## config.mk

```make
export PLATFORM = asap7
export DESIGN_NAME = sumador_acc
export DESIGN_NICKNAME = d
export VERILOG_FILES = /design/src/rtl/sumador_acc.sv
export SDC_FILE = /design/constraint.sdc
export NUM_CORES = 1
export LEC_CHECK = 0
export BUFFER_PORTS_ARGS = -buffer_cell BUFx2_ASAP7_75t_R
export CAP_MARGIN = 20
export CORE_MARGIN = 1.5
export CORE_UTILIZATION = 31
export CORNER = TC
export DETAILED_ROUTE_END_ITERATION = 6
export PLACE_DENSITY = 0.53
export RECOVER_POWER = 100
export SLEW_MARGIN = 20
export SYNTH_ARGS = -nofsm -noshare
export SYNTH_HDL_FRONTEND = slang
export SYNTH_SLANG_ARGS = --single-unit
```

## constraint.sdc

```tcl
# times in ps, capacitances in fF
create_clock -name clk -period 590 [get_ports clk]
set_clock_uncertainty 15 [all_clocks]
set_input_delay 118 -clock clk [delete_from_list [all_inputs] [get_ports clk]]
set_output_delay 118 -clock clk [all_outputs]
set_load 1 [all_outputs]
```

## src/rtl/sumador_acc.sv

```systemverilog
// Accumulating adder (ADD/SUB/LOAD/CLEAR, wrap or saturate) with sticky overflow and target-match pulse.
// Latency 1 cycle, one op per enabled cycle; no backpressure, enable is a plain level qualifier.
module sumador_acc #(
  parameter int unsigned          WIDTH     = 8,
  parameter logic [WIDTH-1:0]     RESET_VAL = '0
) (
  input  logic             clk,
  input  logic             rst_n,
  input  logic             enable,
  input  logic [1:0]       op,
  input  logic [WIDTH-1:0] operand,
  input  logic             sat,
  input  logic [WIDTH-1:0] target,
  input  logic             clr_ovf,
  output logic [WIDTH-1:0] out,
  output logic             cout,
  output logic             ovf,
  output logic             zero,
  output logic             hit
);

  typedef enum logic [1:0] {
    OP_ADD   = 2'b00,
    OP_SUB   = 2'b01,
    OP_LOAD  = 2'b10,
    OP_CLEAR = 2'b11
  } op_e;

  logic [WIDTH-1:0] out_q, out_d;
  logic             cout_q, cout_d;
  logic             ovf_q, ovf_d;
  logic             hit_q, hit_d;

  logic [WIDTH:0]   sum_w;
  logic [WIDTH:0]   diff_w;

  // Bit WIDTH of each result is the carry (ADD) or borrow (SUB).
  assign sum_w  = {1'b0, out_q} + {1'b0, operand};
  assign diff_w = {1'b0, out_q} - {1'b0, operand};

  always_comb begin
    out_d  = out_q;
    cout_d = 1'b0;
    hit_d  = 1'b0;
    ovf_d  = ovf_q & ~clr_ovf;

    if (enable) begin
      unique case (op_e'(op))
        OP_ADD: begin
          cout_d = sum_w[WIDTH];
          out_d  = (sum_w[WIDTH] && sat) ? {WIDTH{1'b1}} : sum_w[WIDTH-1:0];
        end
        OP_SUB: begin
          cout_d = diff_w[WIDTH];
          out_d  = (diff_w[WIDTH] && sat) ? {WIDTH{1'b0}} : diff_w[WIDTH-1:0];
        end
        OP_LOAD:  out_d = operand;
        OP_CLEAR: out_d = '0;
        default:  out_d = out_q;
      endcase
      hit_d = (out_d == target);
    end

    // A new overflow event beats a simultaneous clear.
    if (cout_d) begin
      ovf_d = 1'b1;
    end
  end

  always_ff @(posedge clk or negedge rst_n) begin
    if (!rst_n) begin
      out_q  <= RESET_VAL;
      cout_q <= 1'b0;
      ovf_q  <= 1'b0;
      hit_q  <= 1'b0;
    end else begin
      out_q  <= out_d;
      cout_q <= cout_d;
      ovf_q  <= ovf_d;
      hit_q  <= hit_d;
    end
  end

  assign out  = out_q;
  assign cout = cout_q;
  assign ovf  = ovf_q;
  assign hit  = hit_q;
  assign zero = (out_q == '0);

endmodule
```

==> results of run 1 <==
-- power by group through the flow --
stage / Clock (mW) / Combinational, mW / Sequential, mW
after global routing: 0.0146 / 0.104 / 0.0327
after detailed placement: 0 / 0.0997 / 0.0330
final: 0.0140 / 0.0989 / 0.0322
after floorplan: 0 / 0.0939 / 0.0265
after CTS: 0.0140 / 0.0998 / 0.0326
after global placement: 0 / 0.0999 / 0.0331
-- synthesized netlist by cell type, drive strengths merged --
master / number / area, µm²
INV: 26 / 1.21
OA211: 8 / 0.933
MAJ: 6 / 0.787
DFFASRHQN: 11 / 4.17
AOI21: 5 / 0.583
AND2: 9 / 0.787
AO221: 5 / 0.787
AO21: 10 / 0.875
XOR2: 6 / 0.962
AOI221: 3 / 0.612
NAND3: 1 / 0.160
FA: 3 / 0.612
NAND2: 11 / 0.962
AOI22: 1 / 0.146
BUF: 12 / 1.30
AOI211: 3 / 0.525
AO31: 1 / 0.233
AND5: 2 / 0.408
AO222: 1 / 0.175
AO22: 8 / 1.05
OA22: 5 / 0.729
OR2: 9 / 0.816
OAI21: 4 / 0.467
AND4: 2 / 0.219
OR4: 2 / 0.204
OA31: 1 / 0.219
AO211: 2 / 0.467
NOR2: 3 / 0.262
OR3: 5 / 0.437
OA21: 9 / 0.919
XNOR2: 17 / 2.84
TIEHI: 1 / 0.0437
-- through the flow --
stage                util  hold WS, ps  instance area [µm²]  worst slack, ps
floorplan               -         55.4                 25.3              124
global placement    0.369         53.5                 28.4             90.3
detailed placement  0.369         54.6                 28.4             85.3
CTS                 0.373         53.9                 28.7              125
global route        0.372         56.2                 28.6              109
finish              0.372         53.4                 28.6              126
-- routing by layer --
| metal | wire length, µm | vias to the layer above | track usage |
|---|---|---|---|
| M1 | - | 720 | - |
| M5 | 21 | 0 | 0.0136 |
| M7 | 0 | - | 0 |
| M2 | 244 | 997 | 0.118 |
| M3 | 242 | 77 | 0.0875 |
| M6 | 0 | 0 | 0 |
| M4 | 40 | 18 | 0.0120 |
-- final cells by class --
type,instances,area [µm²],area share
tie cells,11,0.481,0.0168
clock buffers,4,0.292,0.0102
repair buffers,34,2.48,0.0866
inverters,26,1.14,0.0398
well taps,64,1.87,0.0652
multi-input cells,142,18.2,0.636
flip-flops and latches,11,4.17,0.146
-- final timing paths --
path / startpoint / endpoint / cells after the start / slack, ps
min in group asynchronous: rst_n / hit / 1 / 59
worst min register to register: ovf / ovf / 2 / 53
worst max register to register: out[0] / hit / 12 / 126
max in group asynchronous: rst_n / out[4] / 1 / 484
worst max-delay path: out[0] / hit / 12 / 126
worst min-delay path: ovf / ovf / 2 / 53
-- registers in the layout, indices dropped and copies added (netlist names) --
signal / flops
out: 8
cout: 1
hit: 1
ovf: 1
-- cells by family (layout without fill, tap and decap cells) --
logic type | Yosys count | after routing | synth area share
buffers and inverters | 38 | 64 | 0.101
and+or+nand+nor | 44 | 44 | 0.171
AOI/OAI and AO/OA | 66 | 66 | 0.350
DFF | 11 | 11 | 0.167
adders and majority gates | 9 | 9 | 0.0562
other | 1 | 11 | 0.00176
xor gates and xnor gates | 23 | 23 | 0.153
-- tightest hold or removal path: cells and delay by family, from the launching register on --
family,cells,cell delay (ps)
flops,1,54
compound gates,1,20
buf+inv,1,10
==> flow_summary.json, run 1 <==
{
  "critical_path_class": "reg -> reg",
  "critPathMaxFanout": 4,
  "finalSetupViolCount": 0,
  "die_w_um": 12.0,
  "p_switching_uw": 61.9,
  "worstPathRequired_ps": 598,
  "seq_area_frac_synth": 0.167,
  "grt_usage": 0.0473,
  "drive_above_1_share": 0.482,
  "ys_ff_latch": 11,
  "clkLatencyLatePin_ps": 40,
  "wirelength_um": 549,
  "status": "complete, no violations",
  "hold_viol": 0,
  "syn_inst": 192,
  "clk_transition_reported_paths_ps": 21,
  "htree_levels": 1,
  "antenna_left": 0,
  "final_common_cell": "BUFx2",
  "min_path_type": "reg -> reg",
  "relSlewSlack": 0.668,
  "die_area_um2": 143,
  "core_um2": 77.0,
  "die-height_um": 12.0,
  "drc": 0,
  "power_frac_comb": 0.682,
  "internal-power_uw": 83.2,
  "tns_ps": 0,
  "cts_root_buffer": "BUFx2",
  "maxCapViolCount": 0,
  "power_uw": 145,
  "cp_data_arrival_time_ps": 472,
  "crit_buf_inv": 2,
  "firstDrtPassIters": 2,
  "avgSynthCellArea_um2": 0.130,
  "layout_common_cells": "BUFx2, INVx1, NAND2x1, DFFASRHQNx1, TIEHIx1",
  "grt-ovfl-total": 0,
  "report.final.slew_viol_count": 0,
  "cts_resized": 0,
  "crit_path_start_kind": "flip-flop",
  "synth.distinct_cells": 42,
  "grt_pass1_wl_um": 869,
  "synth_area_um2": 24.9,
  "worstSetupEndpointType": "flip-flop",
  "yosys_warnings": 1,
  "dp_hpwl_um": 473,
  "worst_pin_slew_ps": 106,
  "leakage_nw": 18.1,
  "max_freq_ghz": 2.15,
  "vias": 1812,
  "gp_congestion": 0.514,
  "start_util": 0.323,
  "rsz0062_at_grt": "no",
  "cts_setup_buffers": 0,
  "fill_cells": 421,
  "ir_worst_vdd_mv": 1.01,
  "cts_tree": "done",
  "seq_power_share": 0.222,
  "via_per_inst": 6.21,
  "crit_chain": "INVx1, NAND2x1, FAx1, FAx1, INVx1, MAJx2, AOI221x1, OR3x1, AO21x1, AO222x2, XNOR2x2, AND5x2",
  "pwr-share-clk": 0.096,
  "routedWlPerCell_um": 1.88,
  "numClockSinks": 11,
  "diodes": 0,
  "cts_buffers": 3,
  "critPathSlowestCell": "DFFASRHQNx1",
  "swShare": 0.426,
  "drt_iter0_drc": 98,
  "powerDensity_mw_per_mm2": 5070,
  "row_count": 32,
  "hold_buffers": 0,
  "cp_slowest_stage_delay_ps": 72,
  "placed_cells": 288,
  "area.growth.synth_to_final_pct": 14.9,
  "fin_crit_sh": 0.787,
  "cts_buffer_depth": 2,
  "first_global_vias": 1752,
  "min_period_ps": 464,
  "cpLargestDelayFamily": "adder cells",
  "port_buffers": 34,
  "final_cells": 292,
  "grt_max_degree": 13,
  "layout.nets": 255,
  "io_pins": 35
}
Note: power is estimated with default switching activity, not from simulation.
==> run 2, diff against run 1 <==
--- a/config.mk
+++ b/config.mk
@@ -11,7 +11,7 @@
 export CORE_UTILIZATION = 31
 export CORNER = TC
 export DETAILED_ROUTE_END_ITERATION = 6
-export PLACE_DENSITY = 0.53
+export PLACE_DENSITY = 0.55
 export RECOVER_POWER = 100
 export SLEW_MARGIN = 20
 export SYNTH_ARGS = -nofsm -noshare
==> constraint.sdc (replaced) <==
# times in ps, capacitances in fF
create_clock -name clk -period 390 [get_ports clk]
set_clock_uncertainty 15 [all_clocks]
set_input_delay 78 -clock clk [delete_from_list [all_inputs] [get_ports clk]]
set_output_delay 78 -clock clk [all_outputs]
set_load 1 [all_outputs]
==> flow_summary.json, run 2 (synthesis results as in run 1) <==
{
  "utilization": 0.423,
  "p_switching_uw": 103,
  "min_path_type": "in -> async",
  "violations": "setup timing",
  "wirelength_um": 598,
  "hold_buffers": 0,
  "port_buffers": 34,
  "finalSetupViolCount": 2,
  "numClockSinks": 11,
  "routedWlPerCell_um": 1.77,
  "layout.nets": 300,
  "hold_viol": 0,
  "drt-m2-wl_um": 272,
  "area.growth.synth_to_final_pct": 30.7,
  "drt_iter0_drc": 76,
  "clk_transition_reported_paths_ps": 20,
  "placed_area_um2": 32.3,
  "die_w_um": 12.0,
  "crit_path_start_kind": "flip-flop",
  "io_pins": 35,
  "route.m4.wl_um": 45,
  "firstDrtPassIters": 4,
  "max_freq_ghz": 2.31,
  "critical_path_class": "reg -> reg",
  "core_um2": 77.0,
  "placed_cells": 331,
  "via_per_inst": 6.08,
  "top_layer_used": "M5",
  "power_frac_comb": 0.759,
  "status": "finished with violations",
  "worst_pin_slew_ps": 80.2,
  "relSlewSlack": 0.749,
  "largest_reg_flops": 8,
  "cts_tree": "done",
  "powerDensity_mw_per_mm2": 7820,
  "grt_pass1_wl_um": 954,
  "row_count": 32,
  "r2r_slack_ps": -43,
  "die_area_um2": 143,
  "cts_root_buffer": "BUFx2",
  "rsz0062_at_grt": "yes",
  "report.final.slew_viol_count": 0,
  "clkLatencyLatePin_ps": 40,
  "rr_startpoint": "out[0]",
  "die-height_um": 12.0,
  "place_ws_ps": -59.9,
  "first_global_vias": 1950,
  "maxCapViolCount": 0,
  "antenna_left": 0,
  "dp_hpwl_um": 524,
  "pwr-share-clk": 0.083,
  "leakage_nw": 22.8,
  "min_period_ps": 433,
  "fin_ws_ps": -43.2,
  "design_area_um2": 32.5,
  "ir_worst_vdd_mv": 1.54,
  "cts_buffers": 3,
  "diodes": 0,
  "seq_power_share": 0.158,
  "internal-power_uw": 152,
  "crit_top_cell": "FAx1",
  "critPathSlowestCell": "DFFASRHQNx1",
  "critPathMaxFanout": 4,
  "routed-wl-m3_um": 260,
  "grt_max_degree": 12,
  "grt_usage": 0.0523,
  "startpoint": "out[0]",
  "final_common_cell": "BUFx2",
  "worstPathRequired_ps": 400,
  "timing.hold.ws_ps": 18.8,
  "cp_slowest_stage_delay_ps": 75,
  "cp_data_arrival_time_ps": 443,
  "fin_crit_sh": 1.11,
  "worstSetupEndpointType": "flip-flop",
  "gp_congestion": 0.524,
  "htree_levels": 1,
  "vias": 2050,
  "swShare": 0.404,
  "start_util": 0.323,
  "grt-ovfl-total": 0,
  "cts_buffer_depth": 2,
  "crit_chain": "INVx2, NAND2x2, FAx1, FAx1, INVx1, MAJx2, AOI221x1, OR3x1, AO21x1, AO222x2, XNOR2x2, AND5x2",
  "r2r-end": "hit",
  "drive_above_1_share": 0.593,
  "final_cells": 337,
  "r2r_cells": 12,
  "layout_common_cells": "BUFx2, BUFx3, INVx1",
  "drc": 0
}
[run 2: changes by cell type in the layout (fill, tap and decap cells not counted), sizes merged]
cell,before,now
BUF,38,83
[run 2: worst max-delay path by stage]
stage / to / slack (ps) / cells after the start
after floorplan: hit / -37 / 12
after global placement: hit / -59 / 11
after global routing: hit / -56 / 12
after CTS: hit / -40 / 12
final: hit / -43 / 12
after detailed placement: hit / -60 / 11
[run 2: final cells by class]
type / instances / area [µm²]
inverter: 26 / 1.22
clock buffer: 4 / 0.292
timing repair buffer: 79 / 6.27
tap: 64 / 1.87
multi-input combinational: 142 / 18.2
tie: 11 / 0.481
sequential: 11 / 4.17
fill: 437 / 44.4
[run 2: repair_timing]
item | in CTS | in global routing
endpoints found under the setup margin | 3 | 3
setup buffers | 2 | 0
pin swaps | 6 | 2
gates resized for setup | 0 | 1
[run 2: routing by layer]
layer,global-route usage,vias to the layer above
M5,0.0150,0
M7,0,-
M4,0.00887,19
M6,0,0
M2,0.135,1113
M3,0.0960,107
M1,-,811
[run 2: power groups by stage]
stage / sequential (mW) / combinational, mW / clock [mW]
finish: 0.0403 / 0.193 / 0.0210
global route: 0.0407 / 0.202 / 0.0227
CTS: 0.0407 / 0.198 / 0.0213
detailed placement: 0.0412 / 0.196 / 0
global placement: 0.0414 / 0.196 / 0
floorplan: 0.0402 / 0.143 / 0
[run 2: metrics by stage]
step	total power, mW	setup TNS (ps)
floorplan	0.183	-37.0
global placement	0.237	-96.8
detailed placement	0.237	-110
CTS	0.260	-40.4
global route	0.266	-79.6
finish	0.255	-48.4
[run 2: critical path, delay by kind of cell (launching register included)]
family,cells,cell delay (ps)
fa+ha+maj,3,100
compound gates,3,84
flops,1,75
simple gates,3,75
buf+inv,2,36
xor+xnor,1,31
